## src/rtl/conway_scan_reader.sv

```systemverilog
// Raster-order reader of the Conway generation grid: fetches words on port B and emits one cell per pix_req.
// Pixel appears one cycle after pix_req; one read in flight at a time, address_b held while wait_request is high.
module conway_scan_reader #(
    parameter int WORD_W        = 20,
    parameter int WORDS_PER_ROW = 64,
    parameter int ROWS          = 1024,
    parameter int ADDR_W        = 16,
    parameter int RD_LATENCY    = 1
) (
    input  logic              clk,
    input  logic              reset,
    input  logic              frame_start,
    input  logic              line_start,
    input  logic              pix_req,
    output logic [ADDR_W-1:0] address_b,
    input  logic [WORD_W-1:0] q_b,
    input  logic              wait_request,
    output logic              ready_sig,
    output logic              pixel,
    output logic              pixel_valid,
    output logic              underflow
);
    localparam int PIX_PER_ROW = WORD_W * WORDS_PER_ROW;
    localparam int WPR_W       = $clog2(WORDS_PER_ROW);
    localparam int ROW_W       = ADDR_W - WPR_W;
    localparam int BIT_W       = $clog2(WORD_W);
    localparam int CNT_W       = $clog2(PIX_PER_ROW + 1);

    typedef enum logic [1:0] {IDLE, SCAN, DONE} state_t;
    state_t r_state, w_next_state;

    logic [WORD_W-1:0]     r_front, r_back;
    logic                  r_front_vld, r_back_vld;
    logic [ADDR_W:0]       r_fetch_ptr;
    logic [ADDR_W-1:0]     r_addr;
    logic                  r_req_pend;
    logic [RD_LATENCY-1:0] r_rd_pipe;
    logic [BIT_W-1:0]      r_bit;
    logic [CNT_W-1:0]      r_pix_cnt;
    logic [ROW_W-1:0]      r_row;
    logic                  r_first_line;
    logic                  r_ready, r_pixel, r_pixel_valid, r_underflow;

    logic                  w_scan, w_pix_ok, w_in_row, w_consume, w_shift, w_frame_end;
    logic                  w_ls, w_short, w_capture, w_accept, w_issue;
    logic [ROW_W:0]        w_next_row;
    logic [ADDR_W:0]       w_row_ptr;
    logic [RD_LATENCY:0]   w_pipe_nxt;

    always_comb begin
        w_scan      = (r_state == SCAN) && !frame_start;
        w_pix_ok    = w_scan && pix_req;
        w_in_row    = (r_pix_cnt != CNT_W'(PIX_PER_ROW));
        w_consume   = w_pix_ok && w_in_row;
        w_shift     = w_consume && (r_bit == BIT_W'(WORD_W - 1));
        w_frame_end = w_consume && (r_row == ROW_W'(ROWS - 1)) &&
                      (r_pix_cnt == CNT_W'(PIX_PER_ROW - 1));
        w_ls        = w_scan && line_start;
        w_short     = w_ls && (r_pix_cnt != '0) && w_in_row;
        w_capture   = r_rd_pipe[RD_LATENCY-1];
        w_accept    = w_scan && r_req_pend && !wait_request;
        w_issue     = w_scan && !w_short && !w_frame_end && (!r_front_vld || !r_back_vld) &&
                      !r_req_pend && (r_rd_pipe == '0) && !r_fetch_ptr[ADDR_W];
        w_next_row  = {1'b0, r_row} + {{ROW_W{1'b0}}, !r_first_line};
        w_row_ptr   = {w_next_row, {WPR_W{1'b0}}};
        w_pipe_nxt  = {r_rd_pipe, w_accept};
    end

    always_comb begin
        w_next_state = r_state;
        if (frame_start)
            w_next_state = SCAN;
        else if (w_frame_end)
            w_next_state = DONE;
    end

    always_ff @(posedge clk or posedge reset) begin
        if (reset)
            r_state <= IDLE;
        else
            r_state <= w_next_state;
    end

    always_ff @(posedge clk or posedge reset) begin
        if (reset) begin
            r_front       <= '0;
            r_back        <= '0;
            r_front_vld   <= 1'b0;
            r_back_vld    <= 1'b0;
            r_fetch_ptr   <= '0;
            r_addr        <= '0;
            r_req_pend    <= 1'b0;
            r_rd_pipe     <= '0;
            r_bit         <= '0;
            r_pix_cnt     <= '0;
            r_row         <= '0;
            r_first_line  <= 1'b1;
            r_ready       <= 1'b0;
            r_pixel       <= 1'b0;
            r_pixel_valid <= 1'b0;
            r_underflow   <= 1'b0;
        end else if (frame_start) begin
            // Clearing the return pipeline drops any read still in flight.
            r_front_vld   <= 1'b0;
            r_back_vld    <= 1'b0;
            r_fetch_ptr   <= '0;
            r_req_pend    <= 1'b0;
            r_rd_pipe     <= '0;
            r_bit         <= '0;
            r_pix_cnt     <= '0;
            r_row         <= '0;
            r_first_line  <= !line_start;
            r_ready       <= 1'b0;
            r_pixel_valid <= 1'b0;
        end else begin
            r_pixel_valid <= w_pix_ok;
            if (w_pix_ok) begin
                if (!w_in_row || !r_front_vld) begin
                    r_pixel     <= 1'b0;
                    r_underflow <= 1'b1;
                end else begin
                    r_pixel <= r_front[r_bit];
                end
            end
            if (w_frame_end) begin
                r_ready    <= 1'b1;
                r_req_pend <= 1'b0;
            end
            if (w_short) begin
                r_front_vld  <= 1'b0;
                r_back_vld   <= 1'b0;
                r_req_pend   <= 1'b0;
                r_rd_pipe    <= '0;
                r_fetch_ptr  <= w_row_ptr;
                r_row        <= w_next_row[ROW_W-1:0];
                r_bit        <= '0;
                r_pix_cnt    <= '0;
                r_first_line <= 1'b0;
            end else begin
                if (w_ls) begin
                    r_pix_cnt    <= '0;
                    r_row        <= w_next_row[ROW_W-1:0];
                    r_first_line <= 1'b0;
                end else if (w_consume) begin
                    r_pix_cnt <= r_pix_cnt + CNT_W'(1);
                end
                if (w_consume)
                    r_bit <= w_shift ? '0 : r_bit + BIT_W'(1);
                r_rd_pipe <= w_pipe_nxt[RD_LATENCY-1:0];
                if (w_issue) begin
                    r_addr     <= r_fetch_ptr[ADDR_W-1:0];
                    r_req_pend <= 1'b1;
                end
                if (w_accept) begin
                    r_req_pend  <= 1'b0;
                    r_fetch_ptr <= r_fetch_ptr + {{ADDR_W{1'b0}}, 1'b1};
                end
                // A word returning on the same cycle the front drains goes wherever the shift leaves a hole.
                if (w_shift) begin
                    if (r_back_vld) begin
                        r_front     <= r_back;
                        r_front_vld <= 1'b1;
                        r_back_vld  <= w_capture;
                        if (w_capture)
                            r_back <= q_b;
                    end else begin
                        r_front_vld <= w_capture;
                        r_back_vld  <= 1'b0;
                        if (w_capture)
                            r_front <= q_b;
                    end
                end else if (w_capture) begin
                    if (!r_front_vld) begin
                        r_front     <= q_b;
                        r_front_vld <= 1'b1;
                    end else begin
                        r_back     <= q_b;
                        r_back_vld <= 1'b1;
                    end
                end
            end
        end
    end

    assign address_b   = r_addr;
    assign ready_sig   = r_ready;
    assign pixel       = r_pixel;
    assign pixel_valid = r_pixel_valid;
    assign underflow   = r_underflow;
endmodule

```

## config.mk

```make
export PLATFORM = ihp-sg13g2
export DESIGN_NAME = conway_scan_reader
export DESIGN_NICKNAME = d
export VERILOG_FILES = /design/src/rtl/conway_scan_reader.sv
export SDC_FILE = /design/constraint.sdc
export NUM_CORES = 1
export LEC_CHECK = 0
export BUFFER_PORTS_ARGS = -buffer_cell sg13g2_buf_2
export CORE_UTILIZATION = 45
export DETAILED_ROUTE_END_ITERATION = 8
export GPL_ROUTABILITY_DRIVEN = 1
export PLACE_DENSITY = 0.65
export SLEW_MARGIN = 40
export SYNTH_ARGS = -nofsm -noshare
export SYNTH_HDL_FRONTEND = slang
export SYNTH_SLANG_ARGS = --single-unit
export TNS_END_PERCENT = 5
```

## constraint.sdc

```tcl
create_clock -name clk -period 2.8 [get_ports clk]
set_clock_uncertainty 0.2 [all_clocks]
set_input_delay 0.14 -clock clk [delete_from_list [all_inputs] [get_ports clk]]
set_output_delay 0.14 -clock clk [all_outputs]
set_load 0.01 [all_outputs]
```

# Word level (Yosys, flattened, before mapping)
# Index checks and enable logic that the tools add are counted.
# totals
in_bits,26
out_inout_bits,20
reg_bits,110
word_cells,132
# op_classes
n_bitwise,3
n_reduce_logical,48
n_addsub,4
eq_ne,7
n_lt_le_gt_ge,1
n_mux,52
# ops
op,count
20-bit 2-to-1 mux,9
17-bit 2-to-1 mux,3
11-bit 2-to-1 mux,4
10-bit 2-to-1 mux,3
1-bit 2-to-1 mux,26
5-bit 2-to-1 mux,4
"17-bit by 1-bit adder with 17-bit output, second input constant",1
1-bit logical AND,17
4-bit nonzero test,3
10-bit by 1-bit adder with 11-bit output,1
"11-bit by 1-bit adder with 11-bit output, second input constant",1
"11-bit == test, second input constant",1
1-bit logical NOT,11
"11-bit != test, second input constant",1
11-bit nonzero test,1
"10-bit == test, second input constant",1
5-bit AND reduction,2
3-bit nonzero test,3
2-bit nonzero test,4
"5-bit by 6-bit less-than comparator with 1-bit output, second input constant",1
3-bit AND reduction,2
"5-bit by 1-bit adder with 5-bit output, second input constant",1
1-bit binary-select mux with 5-bit select,1
"5-bit == test, second input constant",1
other kinds (8),13

# Logic depth before layout (Yosys ltp)
# Gate-level depths: netlist of the first run.
# logic_depth
depth_word,16
depth_mapped,10
depth_no_buf,6

# Least setup slack after synthesis of the first run
# OpenSTA, ideal clock, no wires.
# synth_path
kind,register to register
start,register r_state[1]
end,register r_front[0]
arrival_time_ns,1.378
period_less_slack_ns,1.700
slack_ns,1.100
stages_incl_launch_ff,10
cell_sequence,dfrbpq_1 or2_1 buf_4 or2_1 buf_8 inv_8 nand4_1 a221oi_1 buf_8 mux2_1
# synth_via
elab_chain_cells,7
word_cells_on_any_way,13
# synth_rtl
element,line,rtl
start: declaration,30,"state_t r_state, w_next_state;"
start signal: assignment,81,r_state <= w_next_state;
2-bit by 1-bit == test with 1-bit output *,51,w_scan = (r_state == SCAN) && !frame_start;
1-bit logical AND *,51,
"1-bit logical AND, on equally long branches","52, 58",
"1-bit logical AND, on equally long branches","54, 59",
"1-bit logical AND, on equally long branches","55, 59",
"2-bit by 1-bit != test with 1-bit output (no line), or another cell as far along",--,
5-bit AND reduction (no line),--,
end signal: assignment,161,r_front <= r_back;
end signal: assignment,170,r_front <= q_b;
end signal: assignment,174,r_front <= q_b;
end: declaration,32,"logic [WORD_W-1:0] r_front, r_back;"
# Every way passes the cells marked *; elsewhere a longest branch is shown, timed or not.
# A chain may end at the register's enable or synchronous reset.

# Worst setup path after layout of the first run
# layout_path
start,input frame_start
end,register r_front[8]
# layout_via
elab_chain_cells,7
word_cells_on_any_way,14
# layout_rtl
element,line,rtl
start: declaration,12,"input logic frame_start,"
1-bit logical NOT,51,
1-bit logical AND,51,
"1-bit logical AND, on equally long branches","52, 58",
"1-bit logical AND, on equally long branches","54, 59",
"1-bit logical AND, on equally long branches","55, 59",
"2-bit by 1-bit != test with 1-bit output (no line), or another cell as far along",--,
5-bit AND reduction (no line),--,
# Several ways; a longest one is shown, not always the timed one.

==> metrics.cfg, run 1 <==
[run_status]
outcome=finished with violations
violations=max-fanout violations

[placement]
place.gp.congestion=0.471
io_buffers=45
pre_cts_slack_ns=0.524
hpwlAfterDp_um=11900

[finish]
final_cell_mix=dfrbpq_1, mux2_1, buf_2
fin_nets=631
final_common_cell=dfrbpq_1
drive_gt1_frac=0.114
n_antenna_cell=0
syn_to_final_growth_pct=14.4
utilization=0.526

[timing]
drv_fanout=1
max_freq_mhz=432
finalSetupViolations=0
tns_ns=0
min_period_ns=2.32
setup_slack_ns=0.483
period_share=0.827
drv_slew=0
finalHoldViolCount=0
relSlewSlack=0.706
worst_slew_pin_slew_ns=0.738
rsz0062_at_grt=false

[clock_network]
cts.sinks=109
cts_setup_buffers=0
cts-root-buf=buf_8
cts_resized=0
cts.path.max_buffers=2
clk_pin_slew_ns=0.03
numCtsBuffers=17
hold_buffers=23
cts_tree=done
clk_latency_ns=0.30
cts_max_level=4

[floorplanning]
tap_cells=0
num_rows=39
ios=46
start_util=0.460
dieArea_um2=34300
fp.coreArea_um2=22100
die_width_um=185
die_y_um=185

[detailed_routing]
dr_total_vias=3834
viasPerCell=6.33
wire_per_inst_um=25.8
wl_metal4_um=166
wl_metal2_um=8540
final_antenna_net_count=0
first_pass_iters=5
wirelength_um=15600
drt-initial-drc-count=207
dr_wl_metal3_um=6900
drc=0

[synth]
synth_nets=537
yosys.area.top_type=dfrbpq_1
synthCells=511
synth_top_flop_cell=dfrbpq_1
syn_avg_cell_area_um2=19.9
yosys.area.top_type_share=0.526
ys_warn_count=1
synth-seq-cells=109
yosysSeqAreaShare=0.526
synth_area_leaders=dfrbpq_1, mux2_1, xnor2_1, nor2_1, xor2_1
ys_types=33
syn_area_um2=10100

[critical_path]
start_kind=primary input
path_max_fanout=8
cp_data_required_time_ns=2.78
cpPeakStageDelay_ns=0.54
crit_arrival_ns=2.29
r2r_slack_ns=0.53
r2r-start=r_state[1]$_DFFE_PP0P_
crit_slowest_cell=a221oi_1
crit_path_end_kind=flip-flop
rr_worst_depth=7
worstSetupPathType=in2reg
worstPathCellList=dlygate4sd3_1 -> buf_2 -> or2_1 -> or2_1 -> inv_8 -> nand4_1 -> a221oi_1 -> buf_1 -> mux2_1
reg2reg_to=r_front[8]$_DFFE_PP0P_
crit_path_frequent_cell=or2_1

[hold_path]
worstHoldStart=wait_request
whs_endpoint=r_rd_pipe$_DFF_PP0_
holdCritPathClass=in2reg
whs_path_depth=4

[power_and_ir_drop]
p_leak_nw=735
vdd_drop_max_mv=2.87
power.density_nw_per_um2=351

[global_routing]
overflow=0
track_usage=0.0646
grt_pass1_wl_um=25800
antenna_found_initial=0
grt_pass1_vias=4141
grt_max_degree=17

[run]
maxCapViolCount=0

## worst max-delay path, delay by kind of cell
kind                   cells  cell delay, ns
AND/OR/NAND/NOR            3            0.59
buffers and inverters      4            0.82
AO/OA/AOI/OAI              1            0.54
multiplexers               1            0.21
## worst max-delay path by stage
| stage | start | cells past startpoint | end | slack [ns] |
|---|---|---|---|---|
| final | frame_start | 9 | r_front[8]$_DFFE_PP0P_ | 0.48 |
| after global routing | frame_start | 9 | r_back[9]$_DFFE_PP0P_ | 0.31 |
| after CTS | frame_start | 9 | r_back[18]$_DFFE_PP0P_ | 0.44 |
| after detailed placement | r_state[1]$_DFFE_PP0P_ | 7 | r_back[16]$_DFFE_PP0P_ | 0.52 |
| after global placement | r_state[1]$_DFFE_PP0P_ | 7 | r_back[17]$_DFFE_PP0P_ | 0.57 |
| after floorplan | reset | 1 | address_b[0]$_DFFE_PP0P_ | 0.38 |
## metal layers
layer | share of wire | GRT usage | vias up
Metal5 | 0 | 0 | -
Metal4 | 0.011 | 0 | 0
Metal3 | 0.44 | 0.102 | 44
Metal2 | 0.55 | 0.163 | 1721
Metal1 | - | - | 2069
## metrics by stage
step	std cells	power, W	hold slack, ns	instance area, um2
CTS	606	0.00410	0.00211	11600
floorplan	511	0.00272	0.0412	10100
detailed placement	563	0.00279	0.0904	10500
global route	606	0.00420	0.00173	11600
global placement	563	0.00278	0.0994	10500
finish	606	0.00408	0.0119	11600
## cell usage after synthesis (4+ instances only)
cell      instances
and4_1            4
nor4_1            5
and2_1           12
mux4_1            4
nor3_1           12
inv_1            19
nand4_1          18
nor2b_1           6
dfrbpq_1        109
nor2_1           39
xnor2_1          22
o21ai_1          21
buf_1            20
nand2_1          33
nand2b_1          6
buf_8             7
a221oi_1          9
nand3_1          16
xor2_1           17
or2_1             5
a21oi_1          18
mux2_1           79
buf_2             4
and3_1            9
## state kept, by name, indices dropped and copies added (netlist names)
signal,cells
r_first_line,1
r_front_vld,1
r_req_pend,1
r_back_vld,1
pixel_valid,1
address_b,16
r_bit,5
pixel,1
r_front,20
r_pix_cnt,11
r_row,10
r_rd_pipe,1
r_fetch_ptr,17
underflow,1
r_back,20
r_state,2
## cell families (layout without fill, tap and decap cells)
group	count (synthesis)	in the layout	share of synthesized area
xor+xnor	39	39	0.0558
compound gates	52	52	0.0526
simple gates	174	174	0.159
buf+inv	54	149	0.0504
flops	109	109	0.526
mux	83	83	0.156
## area by class of cell
type                       count  area [um2]
fill                        1161       10500
sequential                   109        5340
multi-input combinational    348        4290
timing repair buffer         109        1090
clock buffer                  17         749
inverter                      20         122
clock inverter                 3        16.3
## where the power goes
part / switching (W) / total (W) / internal (W)
logic: 0.000131 / 0.000341 / 0.000210
clock network: 0.000426 / 0.00128 / 0.000858
registers: 0.0000722 / 0.00245 / 0.00238
Power figures use the tool's default switching activity.
==> run 2, diff against run 1 <==
Clock period 2.8 ns to 2.4 ns, I/O delays scaled along.
==> run 2 against run 1 <==
Compared with the run above: the flow still finishes with violations (max-fanout violations); global-route usage rose by 0.14 points; wire length grew 2.4%; register-to-register slack worse by 0.18 ns; sequential cell count is the same; final cell count increased by 1.7%; via count up 0.39%; critical path depth unchanged; non-clock buffer count grew 10; critical endpoint is now r_back[11]$_DFFE_PP0P_.
==> metrics.cfg, run 2 (synthesized netlist as in run 1, its figures left out) <==
[run_status]
outcome=finished with violations
violations=max-fanout violations

[critical_path]
worstPathCellList=dlygate4sd3_1 -> buf_2 -> or2_1 -> or2_1 -> inv_8 -> nand4_1 -> a221oi_1 -> buf_1 -> mux2_1
crit_path_frequent_cell=or2_1
reg2reg_to=r_back[11]$_DFFE_PP0P_
r2r-start=r_state[0]$_DFFE_PP0P_
crit_arrival_ns=2.05
cpPeakStageDelay_ns=0.43
crit_slowest_cell=a221oi_1
crit_path_end_kind=flip-flop
cp_data_required_time_ns=2.38
rr_worst_depth=7
worstSetupPathType=in2reg
path_max_fanout=7
start_kind=primary input
r2r_slack_ns=0.35

[detailed_routing]
wl_metal2_um=8480
final_antenna_net_count=0
wirelength_um=16000
drc=0
wire_per_inst_um=25.9
viasPerCell=6.25
wl_metal4_um=391
drt-initial-drc-count=183
dr_wl_metal3_um=7100
dr_total_vias=3849
first_pass_iters=4

[clock_network]
numCtsBuffers=17
cts_resized=0
clk_latency_ns=0.30
cts.path.max_buffers=2
cts_max_level=4
cts_tree=done
cts.sinks=109
cts-root-buf=buf_8
clk_pin_slew_ns=0.03

[global_routing]
grt_pass1_vias=4144
overflow=0
grt_pass1_wl_um=26200
grt_max_degree=17
track_usage=0.0660
antenna_found_initial=0

[floorplanning]
die_width_um=185
fp.coreArea_um2=22100
tap_cells=0
dieArea_um2=34300
ios=46
start_util=0.460
die_y_um=185
num_rows=39

[timing]
relSlewSlack=0.824
drv_fanout=1
rsz0062_at_grt=false
drv_slew=0
worst_slew_pin_slew_ns=0.440
period_share=0.865
tns_ns=0
min_period_ns=2.08
finalHoldViolCount=0
max_freq_mhz=482
finalSetupViolations=0

[power_and_ir_drop]
comb_power_share=0.084
p_leak_nw=728
sequentialPowerShare=0.599
intPower_w=0.00402
clkPwrFrac=0.317
power.density_nw_per_um2=408
swShare=0.157
p_switching_w=0.000748
vdd_drop_max_mv=6.90

[finish]
syn_to_final_growth_pct=15.4
final_common_cell=dfrbpq_1
drive_gt1_frac=0.114
num-fill-cells=1184
fin_nets=641
utilization=0.530
fin_area_um2=11700
final_cell_mix=dfrbpq_1, mux2_1, buf_2, buf_1, nor2_1
n_antenna_cell=0
largestRegisters=r_back: 20 flops, r_front: 20 flops, r_fetch_ptr: 17 flops

[run]
maxCapViolCount=0

[hold_path]
worstHoldStart=pix_req
holdCritPathClass=in2reg
whs_path_depth=5
whs_endpoint=r_pix_cnt[5]$_DFFE_PP0P_

[placement]
hpwlAfterDp_um=12200
placed_cell_area_um2=10500
io_buffers=45
place.gp.congestion=0.470

## run 2: layer usage
layer   GRT usage  up-vias  part of all wire
Metal5          0        -                 0
Metal2      0.163     1708              0.53
Metal1          -     2082                 -
Metal3      0.106       59              0.44
Metal4   0.000131        0             0.024
## run 2: power by group through the flow
stage	Clock (W)	Sequential [W]	Combinational, W
2_1_floorplan	0	0.00286	0.000314
3_3_place_gp	0	0.00288	0.000373
3_5_place_dp	0	0.00288	0.000383
4_1_cts	0.00155	0.00286	0.000405
5_1_grt	0.00161	0.00288	0.000440
6_report	0.00151	0.00286	0.000402
## run 2: worst max-delay path by stage
stage,start,endpoint,slack [ns],cells past startpoint
5_1_grt,r_state[0]$_DFFE_PP0P_,r_back[11]$_DFFE_PP0P_,0.21,7
3_5_place_dp,r_state[0]$_DFFE_PP0P_,r_back[11]$_DFFE_PP0P_,0.33,7
6_report,frame_start,r_back[11]$_DFFE_PP0P_,0.32,9
3_3_place_gp,r_bit[2]$_DFFE_PP0P_,r_front[8]$_DFFE_PP0P_,0.40,7
4_1_cts,frame_start,r_back[11]$_DFFE_PP0P_,0.31,9
2_1_floorplan,reset,address_b[0]$_DFFE_PP0P_,0.0002,1
## run 2: final cells by class
cell class                 instances  area (um2)  share of cell area
multi-input combinational        348        4290               0.367
clock inverter                     3        16.3             0.00140
timing repair buffer             119        1180               0.101
inverter                          20         122              0.0104
sequential                       109        5340               0.456
clock buffer                      17         749              0.0640
## run 2: repair_timing
| action | in CTS | in global routing |
|---|---|---|
| setup buffers | 0 | 0 |
| endpoints found under the hold margin | 47 | 0 |
| hold buffers | 24 | 0 |
| endpoints found under the setup margin | 0 | 0 |
## run 2: critical path: cells and delay by family
kind	cells	cell delay [ns]
buffers and inverters	4	0.74
and+or+nand+nor	3	0.58
AOI/OAI and AO/OA	1	0.43
muxes	1	0.19
## run 2: per-stage QoR
stage / worst slack (ns) / hold slack, ns / power [W] / std cells
floorplan: 0.000240 / 0.0212 / 0.00318 / 511
global placement: 0.404 / 0.0964 / 0.00325 / 572
detailed placement: 0.331 / 0.0861 / 0.00326 / 572
CTS: 0.308 / 0.0214 / 0.00481 / 616
global route: 0.207 / 0.0633 / 0.00493 / 616
finish: 0.325 / 0.0292 / 0.00477 / 616
==> run 3, diff against run 2 <==
Settings changed: ABC_AREA set to 1, PLACE_DENSITY 0.65 to 0.66.
==> run 3 against run 2 <==
Compared with the run above: the run still ends with max-fanout violations unresolved; global-route usage grew 0.66 points; sequential power shrank 6%; wire length grew 5.0%; setup slack gained 0.063 ns; register-to-register slack gained 0.09 ns; area after synthesis shrank 3.0%; critical path depth grew 4; die area shrank 2.5%; hold slack gained 0.050 ns; sequential share of layout area grew 0.90 points; power shrank 5.1%; synthesized cell count grew 23%; critical path type unchanged; highest routed layer is now Metal5.
==> metrics.cfg, run 3 <==
[run_status]
outcome=finished with violations
violations=max-fanout violations

[placement]
placed_cell_area_um2=10300
dp_cells=696
hpwlAfterDp_um=12800
io_buffers=45
place.gp.congestion=0.480

[clock_network]
cts.sinks=109
clk_pin_slew_ns=0.03
numCtsBuffers=17
cts.path.max_buffers=2
hold_buffers=26
cts_resized=0
clk_latency_ns=0.30
cts_tree=done
cts_setup_buffers=0
cts_max_level=4
cts-root-buf=buf_8

[synth]
synth_commonest_cells=dfrbpq_1, inv_1, nor2_1
synth_nets=653
yosys.area.top_type_share=0.543
synth_top_flop_cell=dfrbpq_1
ys_warn_count=1
synth_area_leaders=dfrbpq_1, o21ai_1, a21oi_1, nor2_1, nand2_1
synthCells=627
ys_types=30
syn_area_um2=9840
synth-seq-cells=109
yosysMostFrequentCell=dfrbpq_1
yosys.area.top_type=dfrbpq_1
yosysSeqAreaShare=0.543
syn_avg_cell_area_um2=15.7

[finish]
utilization=0.542
final_common_cell=dfrbpq_1
n_antenna_cell=0
fin_nets=767
fin_area_um2=11500
syn_to_final_growth_pct=16.7
final_cells=742
largestRegisters=r_back: 20 flops, r_front: 20 flops, r_fetch_ptr: 17 flops
multiInputGateArea_um2=3700
regArea_um2=5340
final_cell_mix=dfrbpq_1, inv_1, nor2_1
drive_gt1_frac=0.115
num-fill-cells=1172

[critical_path]
crit_arrival_ns=1.98
crit_path_end_kind=flip-flop
cp_data_required_time_ns=2.37
path_max_fanout=8
start_kind=primary input
worstSetupPathType=in2reg

[detailed_routing]
final_antenna_net_count=0
wirelength_um=16800
wl_metal2_um=8670
first_pass_iters=4
viasPerCell=5.96
dr_wl_metal3_um=7760
drc=0
wl_metal4_um=337
wire_per_inst_um=22.6
dr_total_vias=4420
drt-initial-drc-count=148

[floorplanning]
fp.coreArea_um2=21200
start_util=0.465
dieArea_um2=33400
die_width_um=183
ios=46
tap_cells=0
num_rows=38
die_y_um=183

[timing]
min_period_ns=2.01
tns_ns=0
max_freq_mhz=497
finalSetupViolations=0
drv_fanout=1
timing.hold.ws_ns=0.0793
finalHoldViolCount=0
relSlewSlack=0.881
worst_slew_pin_slew_ns=0.297
period_share=0.839
rsz0062_at_grt=false
drv_slew=0

[power_and_ir_drop]
p_leak_nw=671
power.density_nw_per_um2=394
vdd_drop_max_mv=5.41

[global_routing]
antenna_found_initial=0
grt_pass1_vias=4737
overflow=0
grt_max_degree=17
track_usage=0.0725
grt_pass1_wl_um=28700

[hold_path]
holdCritPathClass=reg2reg

[run]
maxCapViolCount=0

[run 3: changes by cell type after synthesis, moves of 38 or more]
| cell | change |
|---|---|
| a21oi_1 | +48 |
| inv_1 | +59 |
| nor2_1 | +38 |
| o21ai_1 | +52 |
| nand2_1 | +42 |
| mux2_1 | -70 |
[run 3: where the power goes]
group | internal [W] | total, W | switching, W
sequential | 0.00263 | 0.00269 | 0.0000615
clock | 0.00100 | 0.00151 | 0.000504
combinational | 0.000148 | 0.000324 | 0.000176
[run 3: final timing paths]
check	startpoint	endpoint	slack, ns	depth (start not counted)
setup reg to reg	r_state[1]$_DFFE_PP0P_	r_front[12]$_DFFE_PP0P_	0.44	11
hold / removal	underflow$_DFFE_PP0P_	underflow$_DFFE_PP0P_	0.08	1
max in group asynchronous	reset	r_req_pend$_DFFE_PP0P_	1.34	5
min in group asynchronous	reset	address_b[3]$_DFFE_PP0P_	0.13	3
setup / recovery	frame_start	r_front[12]$_DFFE_PP0P_	0.39	13
hold reg to reg	underflow$_DFFE_PP0P_	underflow$_DFFE_PP0P_	0.08	1
[run 3: final cells by class]
class / instances / share of cell area
inverters: 81 / 0.0389
clock buffers: 17 / 0.0653
flip-flops and latches: 109 / 0.465
multi-input cells: 410 / 0.322
repair buffers: 122 / 0.107
clock inverters: 3 / 0.00142
[run 3: worst max-delay path, cell delays in order]
cell and delay (ns):
dlygate4sd3_1 0.36, buf_2 0.08, nor3_2 0.09, inv_2 0.08, nor2b_2 0.09, nand2_2 0.15, nor3_2 0.18, nor2_1 0.10
inv_1 0.07, nand3_1 0.24, buf_4 0.17, buf_1 0.14, o21ai_1 0.11
[run 3: layer usage]
layer	vias to the layer above	GRT usage	part of all wire
Metal1	2372	-	-
Metal2	1955	0.173	0.52
Metal3	89	0.122	0.46
Metal4	4	0	0.020
Metal5	-	0	0.00054
[run 3: cells by family (layout without fill, tap and decap cells)]
kind of cell / count (synthesis) / count (layout) / synth area share
AO/OA/AOI/OAI: 151 / 151 / 0.144
flip-flops: 109 / 109 / 0.543
buffers and inverters: 108 / 223 / 0.0815
AND/OR/NAND/NOR: 244 / 244 / 0.206
XOR/XNOR: 6 / 6 / 0.00885
multiplexers: 9 / 9 / 0.0166
[run 3: stage by stage]
stage          total power (W)  setup WS, ns
2_1_floorplan          0.00292      0.000240
3_3_place_gp           0.00301         0.541
3_5_place_dp           0.00302         0.472
4_1_cts                0.00456         0.416
5_1_grt                0.00468         0.232
6_report               0.00453         0.387
